`src/rtl/uart_tx_fifo_sequencer_pkg.sv`:
```
// Shared definitions for the UART transmit FIFO sequencer: state encoding
// and the default byte-path width and FIFO read latency.
package uart_tx_fifo_sequencer_pkg;

  localparam int RD_LATENCY_DEF = 2;
  localparam int DATA_WIDTH_DEF = 8;

  typedef enum logic [2:0] {
    IDLE    = 3'd0,
    ISSUE   = 3'd1,
    WAIT    = 3'd2,
    PRESENT = 3'd3,
    DRAIN   = 3'd4
  } state_t;

endpackage

```
`src/rtl/uart_tx_fifo_sequencer_if.sv`:
```
// FIFO read port and transmitter handshake bundled as one bus; master is the
// sequencer side, slave is the FIFO/transmitter side.
interface uart_tx_fifo_sequencer_if
  import uart_tx_fifo_sequencer_pkg::*;
#(
  parameter int DATA_WIDTH = DATA_WIDTH_DEF
);

  logic                  fifo_empty;
  logic [DATA_WIDTH-1:0] fifo_data;
  logic                  fifo_rd_n;
  logic [DATA_WIDTH-1:0] tx_data;
  logic                  tx_valid;
  logic                  tx_ready;

  modport master (
    input  fifo_empty, fifo_data, tx_ready,
    output fifo_rd_n, tx_data, tx_valid
  );

  modport slave (
    output fifo_empty, fifo_data, tx_ready,
    input  fifo_rd_n, tx_data, tx_valid
  );

endinterface

```
`src/rtl/uart_fifo_lat_timer.sv`:
```
// Loadable 2-bit down-counter that times the FIFO read latency; done marks
// the last cycle before read data is valid to capture.
module uart_fifo_lat_timer (
  input  logic       clock,
  input  logic       reset_n,
  input  logic       load,
  input  logic [1:0] load_value,
  output logic       done
);

  logic [1:0] count;

  // NOTE: sequential state uses non-blocking assignments so every register
  // samples pre-edge values, independent of process evaluation order.
  always_ff @(posedge clock or negedge reset_n) begin
    if (!reset_n) begin
      count <= 2'd0;
    end else if (load) begin
      count <= load_value;
    end else if (count != 2'd0) begin
      count <= count - 2'd1;
    end
  end

  assign done = (count == 2'd1);

endmodule

```
`src/rtl/uart_tx_fifo_sequencer.sv`:
```
// Pops bytes from a fixed-latency FIFO and offers them to a UART transmitter
// over a valid/ready handshake, with flush-and-drain support.
module uart_tx_fifo_sequencer
  import uart_tx_fifo_sequencer_pkg::*;
#(
  parameter int RD_LATENCY = RD_LATENCY_DEF,
  parameter int DATA_WIDTH = DATA_WIDTH_DEF
) (
  input  logic                        clock,
  input  logic                        reset_n,
  input  logic                        enable,
  input  logic                        flush,
  output logic                        busy,
  output logic                        flush_done,
  output logic [7:0]                  sent_count,
  uart_tx_fifo_sequencer_if.master    bus
);

  state_t                state;
  state_t                state_next;
  logic [DATA_WIDTH-1:0] tx_data_q;
  logic                  flush_pend;
  logic                  armed;
  logic                  lat_done;
  logic                  handshake;
  logic                  drain_exit;

  uart_fifo_lat_timer u_lat_timer (
    .clock      (clock),
    .reset_n    (reset_n),
    .load       (state == ISSUE),
    .load_value (2'(RD_LATENCY)),
    .done       (lat_done)
  );

  assign handshake  = (state == PRESENT) && bus.tx_ready;
  assign drain_exit = (state == DRAIN) && bus.fifo_empty;
  assign bus.tx_data = tx_data_q;

  always_ff @(posedge clock or negedge reset_n) begin
    if (!reset_n) begin
      state <= IDLE;
    end else begin
      state <= state_next;
    end
  end

  // NOTE: every signal written here gets a default first, so no path can
  // leave one unassigned and infer a latch.
  always_comb begin
    state_next     = state;
    bus.fifo_rd_n  = 1'b1;
    bus.tx_valid   = 1'b0;
    busy           = (state != IDLE);
    flush_done     = 1'b0;

    case (state)
      IDLE: begin
        // armed holds off any FIFO activity until the second edge after reset
        if (armed) begin
          if (flush || flush_pend) begin
            state_next = DRAIN;
          end else if (enable && !bus.fifo_empty) begin
            state_next = ISSUE;
          end
        end
      end
      ISSUE: begin
        bus.fifo_rd_n = bus.fifo_empty;
        state_next    = WAIT;
      end
      WAIT: begin
        if (lat_done) begin
          state_next = PRESENT;
        end
      end
      PRESENT: begin
        bus.tx_valid = 1'b1;
        if (handshake) begin
          if (flush_pend || flush) begin
            state_next = DRAIN;
          end else if (enable && !bus.fifo_empty) begin
            state_next = ISSUE;
          end else begin
            state_next = IDLE;
          end
        end
      end
      DRAIN: begin
        bus.fifo_rd_n = bus.fifo_empty;
        flush_done    = bus.fifo_empty;
        if (bus.fifo_empty) begin
          state_next = IDLE;
        end
      end
      default: state_next = IDLE;
    endcase
  end

  always_ff @(posedge clock or negedge reset_n) begin
    if (!reset_n) begin
      tx_data_q  <= '0;
      sent_count <= 8'd0;
      flush_pend <= 1'b0;
      armed      <= 1'b0;
    end else begin
      armed <= 1'b1;
      if ((state == WAIT) && lat_done) begin
        tx_data_q <= bus.fifo_data;
      end
      if (handshake) begin
        sent_count <= sent_count + 8'd1;
      end
      if (drain_exit) begin
        flush_pend <= 1'b0;
      end else if (flush && (state != IDLE)) begin
        flush_pend <= 1'b1;
      end
    end
  end

endmodule

```
`src/flat_wrapper.sv`:
```
// flat-port wrapper written by rule: the top's interface ports become plain ports
module uart_tx_fifo_sequencer_flat import uart_tx_fifo_sequencer_pkg::*;
#(
  parameter int RD_LATENCY = RD_LATENCY_DEF,
  parameter int DATA_WIDTH = DATA_WIDTH_DEF
)
  (clock, reset_n, enable, flush, busy, flush_done, sent_count, bus_fifo_empty, bus_fifo_data, bus_tx_ready, bus_fifo_rd_n, bus_tx_data, bus_tx_valid);
  uart_tx_fifo_sequencer_if #(.DATA_WIDTH(DATA_WIDTH)) bus_i ();
  input  logic clock;
  input  logic reset_n;
  input  logic enable;
  input  logic flush;
  output logic busy;
  output logic flush_done;
  output logic [7:0] sent_count;
  input wire logic [$bits(bus_i.fifo_empty)-1:0] bus_fifo_empty;
  input wire logic [$bits(bus_i.fifo_data)-1:0] bus_fifo_data;
  input wire logic [$bits(bus_i.tx_ready)-1:0] bus_tx_ready;
  output wire logic [$bits(bus_i.fifo_rd_n)-1:0] bus_fifo_rd_n;
  output wire logic [$bits(bus_i.tx_data)-1:0] bus_tx_data;
  output wire logic [$bits(bus_i.tx_valid)-1:0] bus_tx_valid;
  assign bus_i.fifo_empty = bus_fifo_empty;
  assign bus_i.fifo_data = bus_fifo_data;
  assign bus_i.tx_ready = bus_tx_ready;
  assign bus_fifo_rd_n = bus_i.fifo_rd_n;
  assign bus_tx_data = bus_i.tx_data;
  assign bus_tx_valid = bus_i.tx_valid;
  uart_tx_fifo_sequencer #(.RD_LATENCY(RD_LATENCY), .DATA_WIDTH(DATA_WIDTH)) u_core (.clock(clock), .reset_n(reset_n), .enable(enable), .flush(flush), .busy(busy), .flush_done(flush_done), .sent_count(sent_count), .bus(bus_i));
endmodule
```
`config.mk`:
```
export PLATFORM = ihp-sg13g2
export DESIGN_NAME = uart_tx_fifo_sequencer_flat
export DESIGN_NICKNAME = d
export VERILOG_FILES = /design/src/rtl/uart_tx_fifo_sequencer_pkg.sv /design/src/rtl/uart_tx_fifo_sequencer_if.sv /design/src/rtl/uart_fifo_lat_timer.sv /design/src/rtl/uart_tx_fifo_sequencer.sv /design/src/flat_wrapper.sv
export SDC_FILE = /design/constraint.sdc
export NUM_CORES = 1
export LEC_CHECK = 0
export ABC_AREA = 1
export BUFFER_PORTS_ARGS = -buffer_cell sg13g2_buf_2
export CAP_MARGIN = 20
export CORE_UTILIZATION = 46
export DETAILED_ROUTE_END_ITERATION = 10
export PLACE_DENSITY = 0.73
export SKIP_LAST_GASP = 1
export SLEW_MARGIN = 10
export SYNTH_ARGS = -nofsm -noshare
export SYNTH_HDL_FRONTEND = slang
export SYNTH_SLANG_ARGS = --single-unit
```
`constraint.sdc`:
```
create_clock -name clock -period 0.8 [get_ports clock]
set_clock_uncertainty 0.05 [all_clocks]
set_input_delay 0.12 -clock clock [delete_from_list [all_inputs] [get_ports clock]]
set_output_delay 0.12 -clock clock [all_outputs]
set_load 0.02 [all_outputs]
```
==> impl_metrics.yaml, run 1 <==
run_status:
  status: "finished with violations"
  failed_checks: "negative setup slack"
drt:
  drc_errors: 0
  first_pass_iters: 4
  vias: 948
  dr_wl_metal4_um: 118
  via_per_inst: 5.24
  ant_nets: 0
  wl_metal2_um: 2610
  wire_per_inst_um: 23.6
  initialDrtViolationCount: 74
  dr_wl_metal3_um: 1540
  totalWireLength_um: 4260
yosys:
  yosys_warnings: 1
  yosysTopAreaCell: "dfrbpq_1"
  synthTopCellsByArea: "dfrbpq_1 (59%), mux2_1 (7.6%), nand2_1 (5.7%), nand3_1 (5.3%), xnor2_1 (4.6%)"
  ys_types: 19
  syn_inst: 104
  synth_top_area_share_pct: 59.4
  ys_seq_elements: 23
  syn_nets: 118
  avgSynthCellArea_um2: 18.2
  seq_area_frac_synth_pct: 59.4
  synth.cell_area_mm2: 0.00190
timing:
  fmax_mhz: 933
  post-route-period-util_pct: 134
  final_max_slew_viol_count: 0
  fin_crit_ns: 1.07
  setup_viol: 26
  max_slew_margin_pct: 92.3
  holdWs_ns: 0.0663
  setup_tns_ns: -5.11
  hold_violations: 0
  rsz0062_at_grt: "true"
  worstMarginPinSlew_ns: 0.193
  worst_slack_ns: -0.272
  drv_fanout: 0
critical_path:
  reg2reg_slack_ns: -0.22
  critPathMaxFanout: 4
  crit_arrival_ns: 0.90
  critPathLaunch: "u_core.state[0]$_DFFE_PN0P_"
  critPathLaunchType: "flop"
  cp-end-kind: "output port"
  required_ns: 0.63
  path_class: "reg2out"
  slowest_delay_ns: 0.22
  cp_slowest_cell: "dfrbpq_2"
  cp_cell_sequence: "buf_2 -> nor2_2 -> nand2_2 -> buf_2 -> buf_8"
  crit_path_frequent_cell: "buf_2"
  r2r-start: "u_core.state[0]$_DFFE_PN0P_"
global_route:
  grt_use_metal4_pct: 0
  grt_pass1_vias: 957
  use_metal3_pct: 8.09
  metal2_usage_pct: 16.9
  antenna_found_initial: 0
  grt_pass1_wl_um: 6240
  top_usage_layer: "Metal2"
  overflow: 0
  grt_max_degree: 9
  grt_usage_pct: 5.96
clocking:
  clock-sinks: 23
  postCtsHoldBufs: 0
  cts_tree: "done"
  path_clk_slew_ns: 0.07
  insertion_delay_ns: 0.19
  cts_root_buf: "buf_2"
  cts_made_buffers: 5
  cts_htree_levels: 2
  clk_path_buf_depth: 2
finish:
  final_common_cell: "buf_2"
  fillers: 151
  layout_common_cells: "buf_2 (40), buf_1 (23), dfrbpq_1 (18)"
  drive_gt1_share_pct: 42.0
  diodes: 0
  fin_cells: 181
  final_nets: 194
  area_delta_synth_final_pct: 50.2
floorplan:
  pin_count: 34
  die_y_um: 99.2
  fp.dieArea_mm2: 0.00985
  core-area_mm2: 0.00386
  die_x_um: 99.2
  rows: 16
  tapCellCount: 0
  start_util_pct: 49.2
power:
  power_density_mw_per_mm2: 1500
  p_leak_nw: 92.7
  ir_drop_mv: 7.37
placed_design:
  dp_cells: 161
  dpl.hpwl_um: 2990
  io_buffers: 33
  routabilityCongestion: 0.491
job:
  cap_violations: 0
worst_hold_path:
  worstHoldPathType: "in2reg"
  min_from: "bus_fifo_data[7]"
[state kept, by name, indices dropped and copies added, names as in the netlist]
signal	cells
u_core.bus.tx_data	8
u_core.sent_count	8
u_core.state	3
u_core.u_lat_timer.count	2
u_core.armed	1
u_core.flush_pend	1
[area by class of cell]
class                   count  area [um2]  share of cell area, %
clock buffers               7        59.9                   2.10
inverters                  13        88.9                   3.12
repair buffers             70         826                   29.0
clock inverters             1        5.44                  0.191
tie cells                   1        7.26                  0.255
flip-flops and latches     23        1140                   39.8
multi-input cells          66         728                   25.5
[critical path, delay by kind of cell, from the launching register on]
family / cells / cell delay [ns]
flip-flops: 1 / 0.22
AND/OR/NAND/NOR: 2 / 0.22
buffers and inverters: 3 / 0.27
[metrics by stage]
stage                     total power (W)  cell area, um2  util, %  setup WS [ns]
after global placement            0.00340            2420     62.8        -0.0599
after detailed placement          0.00346            2420     62.8        -0.0995
final                             0.00428            2850     73.8         -0.272
after floorplan                   0.00288            1930        -        -0.0713
after global routing              0.00447            2850     73.8         -0.344
after CTS                         0.00411            2680     69.5         -0.237
[what timing repair did]
item	CTS	global route
pin swaps	7	7
setup buffers	9	3
setup endpoints to repair	25	31
resized for setup	21	17
[kinds of logic (layout without fill, tap and decap cells)]
kind of cell | count (synthesis) | after routing | synth area share (%)
buffers and inverters | 14 | 91 | 4.49
AND/OR/NAND/NOR | 45 | 45 | 19.7
AO/OA/AOI/OAI | 6 | 6 | 3.06
multiplexers | 8 | 8 | 7.65
XOR/XNOR | 7 | 7 | 5.35
other | 1 | 1 | 0.382
flip-flops | 23 | 23 | 59.4
[report_power, final]
group,internal (W),switching (W),total (W)
combinational,0.000864,0.000794,0.00166
sequential,0.00208,0.000150,0.00223
clock,0.000157,0.000236,0.000393
[cells in the mapped netlist]
| cell type | n |
|---|---|
| a21o_1 | 1 |
| nor2_2 | 3 |
| o21ai_1 | 2 |
| nor2_1 | 10 |
| dfrbpq_1 | 23 |
| buf_2 | 1 |
| inv_4 | 1 |
| a21oi_1 | 3 |
| nand2_1 | 15 |
| and3_1 | 1 |
| xnor2_1 | 6 |
| nor2b_1 | 1 |
| tiehi | 1 |
| nand2_2 | 1 |
| inv_1 | 12 |
| xor2_1 | 1 |
| nor3_1 | 3 |
| nand3_1 | 11 |
| mux2_1 | 8 |
[layer usage]
layer / up-vias / part of all wire (%)
Metal4: 0 / 2.8
Metal2: 429 / 61
Metal5: - / 0
Metal3: 14 / 36
Metal1: 505 / -
[path summary, 6_finish.rpt]
kind                                                      endpoint  depth (start not counted)
max reg2reg                       u_core.sent_count[5]$_DFFE_PN0P_                          8
max in group asynchronous  u_core.u_lat_timer.count[0]$_DFFE_PN0P_                          2
min in group asynchronous         u_core.sent_count[4]$_DFFE_PN0P_                          1
min reg2reg                       u_core.sent_count[7]$_DFFE_PN0P_                          1
min                              u_core.bus.tx_data[7]$_DFFE_PN0P_                          2
max                                                           busy                          5
(Power assumes the default switching activity.)
==> run 2, diff against run 1 <==
--- a/config.mk
+++ b/config.mk
@@ -8,11 +8,12 @@
 export ABC_AREA = 1
 export BUFFER_PORTS_ARGS = -buffer_cell sg13g2_buf_2
 export CAP_MARGIN = 20
-export CORE_UTILIZATION = 46
+export CORE_AREA = 18 18 81 84
 export DETAILED_ROUTE_END_ITERATION = 10
-export PLACE_DENSITY = 0.73
+export DIE_AREA = 0 0 99 102
+export PLACE_DENSITY = 0.74
 export SKIP_LAST_GASP = 1
-export SLEW_MARGIN = 10
+export SLEW_MARGIN = 20
 export SYNTH_ARGS = -nofsm -noshare
 export SYNTH_HDL_FRONTEND = slang
 export SYNTH_SLANG_ARGS = --single-unit
==> constraint.sdc (replaced) <==
create_clock -name clock -period 1 [get_ports clock]
set_clock_uncertainty 0.05 [all_clocks]
set_input_delay 0.15 -clock clock [delete_from_list [all_inputs] [get_ports clock]]
set_output_delay 0.15 -clock clock [all_outputs]
set_load 0.02 [all_outputs]
==> run 2 against run 1 <==
  * The run still ends with negative setup slack unresolved
  * Total power fell by 30%
  * Core utilization fell by 14 points
  * Worst hold slack improved by 0.025 ns
  * Sequential power fell by 19%
  * Critical path type unchanged
  * Clock power fell by 28%
  * Worst setup slack improved by 0.26 ns
  * Via count fell by 13%
  * Critical endpoint is now bus_fifo_rd_n
==> impl_metrics.yaml, run 2 (synthesis gave the netlist of run 1 again) <==
global_route:
  overflow: 0
  grt_pass1_wl_um: 5270
  metal2_usage_pct: 14.0
  grt_use_metal4_pct: 0
  grt_max_degree: 9
  use_metal3_pct: 6.28
  antenna_found_initial: 0
  grt_pass1_vias: 826
  grt_usage_pct: 4.86
  top_usage_layer: "Metal2"
timing:
  final_max_slew_viol_count: 0
  worst_slack_ns: -0.0106
  drv_fanout: 0
  fmax_mhz: 989
  max_slew_margin_pct: 91.1
  setup_viol: 2
  fin_crit_ns: 1.01
  post-route-period-util_pct: 101
  rsz0062_at_grt: "true"
  hold_violations: 0
  worstMarginPinSlew_ns: 0.224
drt:
  drc_errors: 0
  ant_nets: 0
  via_per_inst: 5.29
  initialDrtViolationCount: 41
  vias: 825
  first_pass_iters: 4
  wire_per_inst_um: 21.8
  totalWireLength_um: 3410
placed_design:
  placed_cell_area_mm2: 0.00223
  routabilityCongestion: 0.463
  io_buffers: 33
  dpl.hpwl_um: 2620
critical_path:
  critPathMaxFanout: 3
  cp_slowest_cell: "dfrbpq_2"
  required_ns: 0.80
  critPathLaunchType: "flop"
  cp_cell_sequence: "inv_4 -> nor2_2 -> nand2_2 -> a21o_1 -> buf_2"
  path_class: "reg2out"
  reg2reg_depth: 6
  slowest_delay_ns: 0.23
  crit_arrival_ns: 0.81
  cp-end-kind: "output port"
power:
  total_power_w: 0.00298
  ir_drop_mv: 13.1
  p_leak_nw: 113
  power_density_mw_per_mm2: 1240
finish:
  layout_common_cells: "buf_2 (39), dfrbpq_1 (20), inv_1 (12), buf_1 (12)"
  final_common_cell: "buf_2"
  diodes: 0
  area_delta_synth_final_pct: 26.5
  drive_gt1_share_pct: 36.5
  design_area_mm2: 0.00240
  final_nets: 171
floorplan:
  die_y_um: 102
  core-area_mm2: 0.00401
  fp.dieArea_mm2: 0.0101
  pin_count: 34
  die_x_um: 99
  rows: 17
  start_util_pct: 47.3
  tapCellCount: 0
clocking:
  cts_made_buffers: 5
  insertion_delay_ns: 0.20
  cts_htree_levels: 2
  path_clk_slew_ns: 0.07
  cts_root_buf: "buf_2"
  clk_path_buf_depth: 2
  clock-sinks: 23
  cts_tree: "done"
worst_hold_path:
  worstHoldPathCells: 2
  worstHoldPathType: "in2reg"
job:
  cap_violations: 0
run_status:
  failed_checks: "negative setup slack"
  status: "finished with violations"
==> run 2: cell types whose count changed in the layout (fill, tap and decap cells not counted), sizes merged <==
cell	previous run	this run
buf	77	52
==> run 2: worst paths after layout <==
kind | from | to | slack, ns
max | u_core.state[0]$_DFFE_PN0P_ | bus_fifo_rd_n | -0.01
min | bus_fifo_data[0] | u_core.bus.tx_data[0]$_DFFE_PN0P_ | 0.09
max reg2reg | u_core.state[0]$_DFFE_PN0P_ | u_core.sent_count[2]$_DFFE_PN0P_ | 0
min reg2reg | u_core.sent_count[7]$_DFFE_PN0P_ | u_core.sent_count[7]$_DFFE_PN0P_ | 0.24
max in group asynchronous | reset_n | u_core.bus.tx_data[5]$_DFFE_PN0P_ | 0.55
min in group asynchronous | reset_n | u_core.state[1]$_DFFE_PN0P_ | 0.29
==> run 2: final cells by class <==
type / count / area [um2]
tie cells: 1 / 7.26
clock inverters: 1 / 5.44
clock buffers: 5 / 45.4
repair buffers: 47 / 419
flip-flops and latches: 23 / 1130
multi-input cells: 66 / 713
inverters: 13 / 78.0
fillers: 222 / 1610
==> run 2: metal layers <==
layer | vias up | wire [um]
Metal1 | 455 | -
Metal3 | 10 | 1190
Metal2 | 360 | 2180
Metal5 | - | 0
Metal4 | 0 | 41
==> run 2: worst max-delay path, delay by kind of cell (launching register included) <==
kind,cells,cell delay [ns]
buffers and inverters,2,0.12
AOI/OAI and AO/OA,1,0.11
DFF,1,0.23
and+or+nand+nor,2,0.16
==> run 2: per-stage QoR <==
stage / worst slack [ns] / hold slack [ns] / setup TNS, ns / instances / util, %
5_1_grt: -0.0800 / 0.0650 / -0.488 / 156 / 59.9
6_report: -0.0106 / 0.0909 / -0.0151 / 156 / 59.9
2_1_floorplan: 0.0853 / 0.197 / 0 / 104 / -
3_5_place_dp: 0.0154 / 0.226 / 0 / 141 / 55.5
4_1_cts: -0.0206 / 0.0854 / -0.0368 / 149 / 57.9
3_3_place_gp: 0.0504 / 0.221 / 0 / 141 / 55.5
==> run 2: power breakdown <==
part	internal [W]	total, W	switching (W)
Clock	0.000103	0.000283	0.000180
Combinational	0.000402	0.000898	0.000495
Sequential	0.00166	0.00180	0.000140
Total	0.00216	0.00298	0.000815
==> run 2: timing repair <==
item	in CTS	in global routing
hold buffers	0	0
endpoints found under the setup margin	5	11
pin swaps	1	7
resized for setup	7	7
setup buffers	2	7
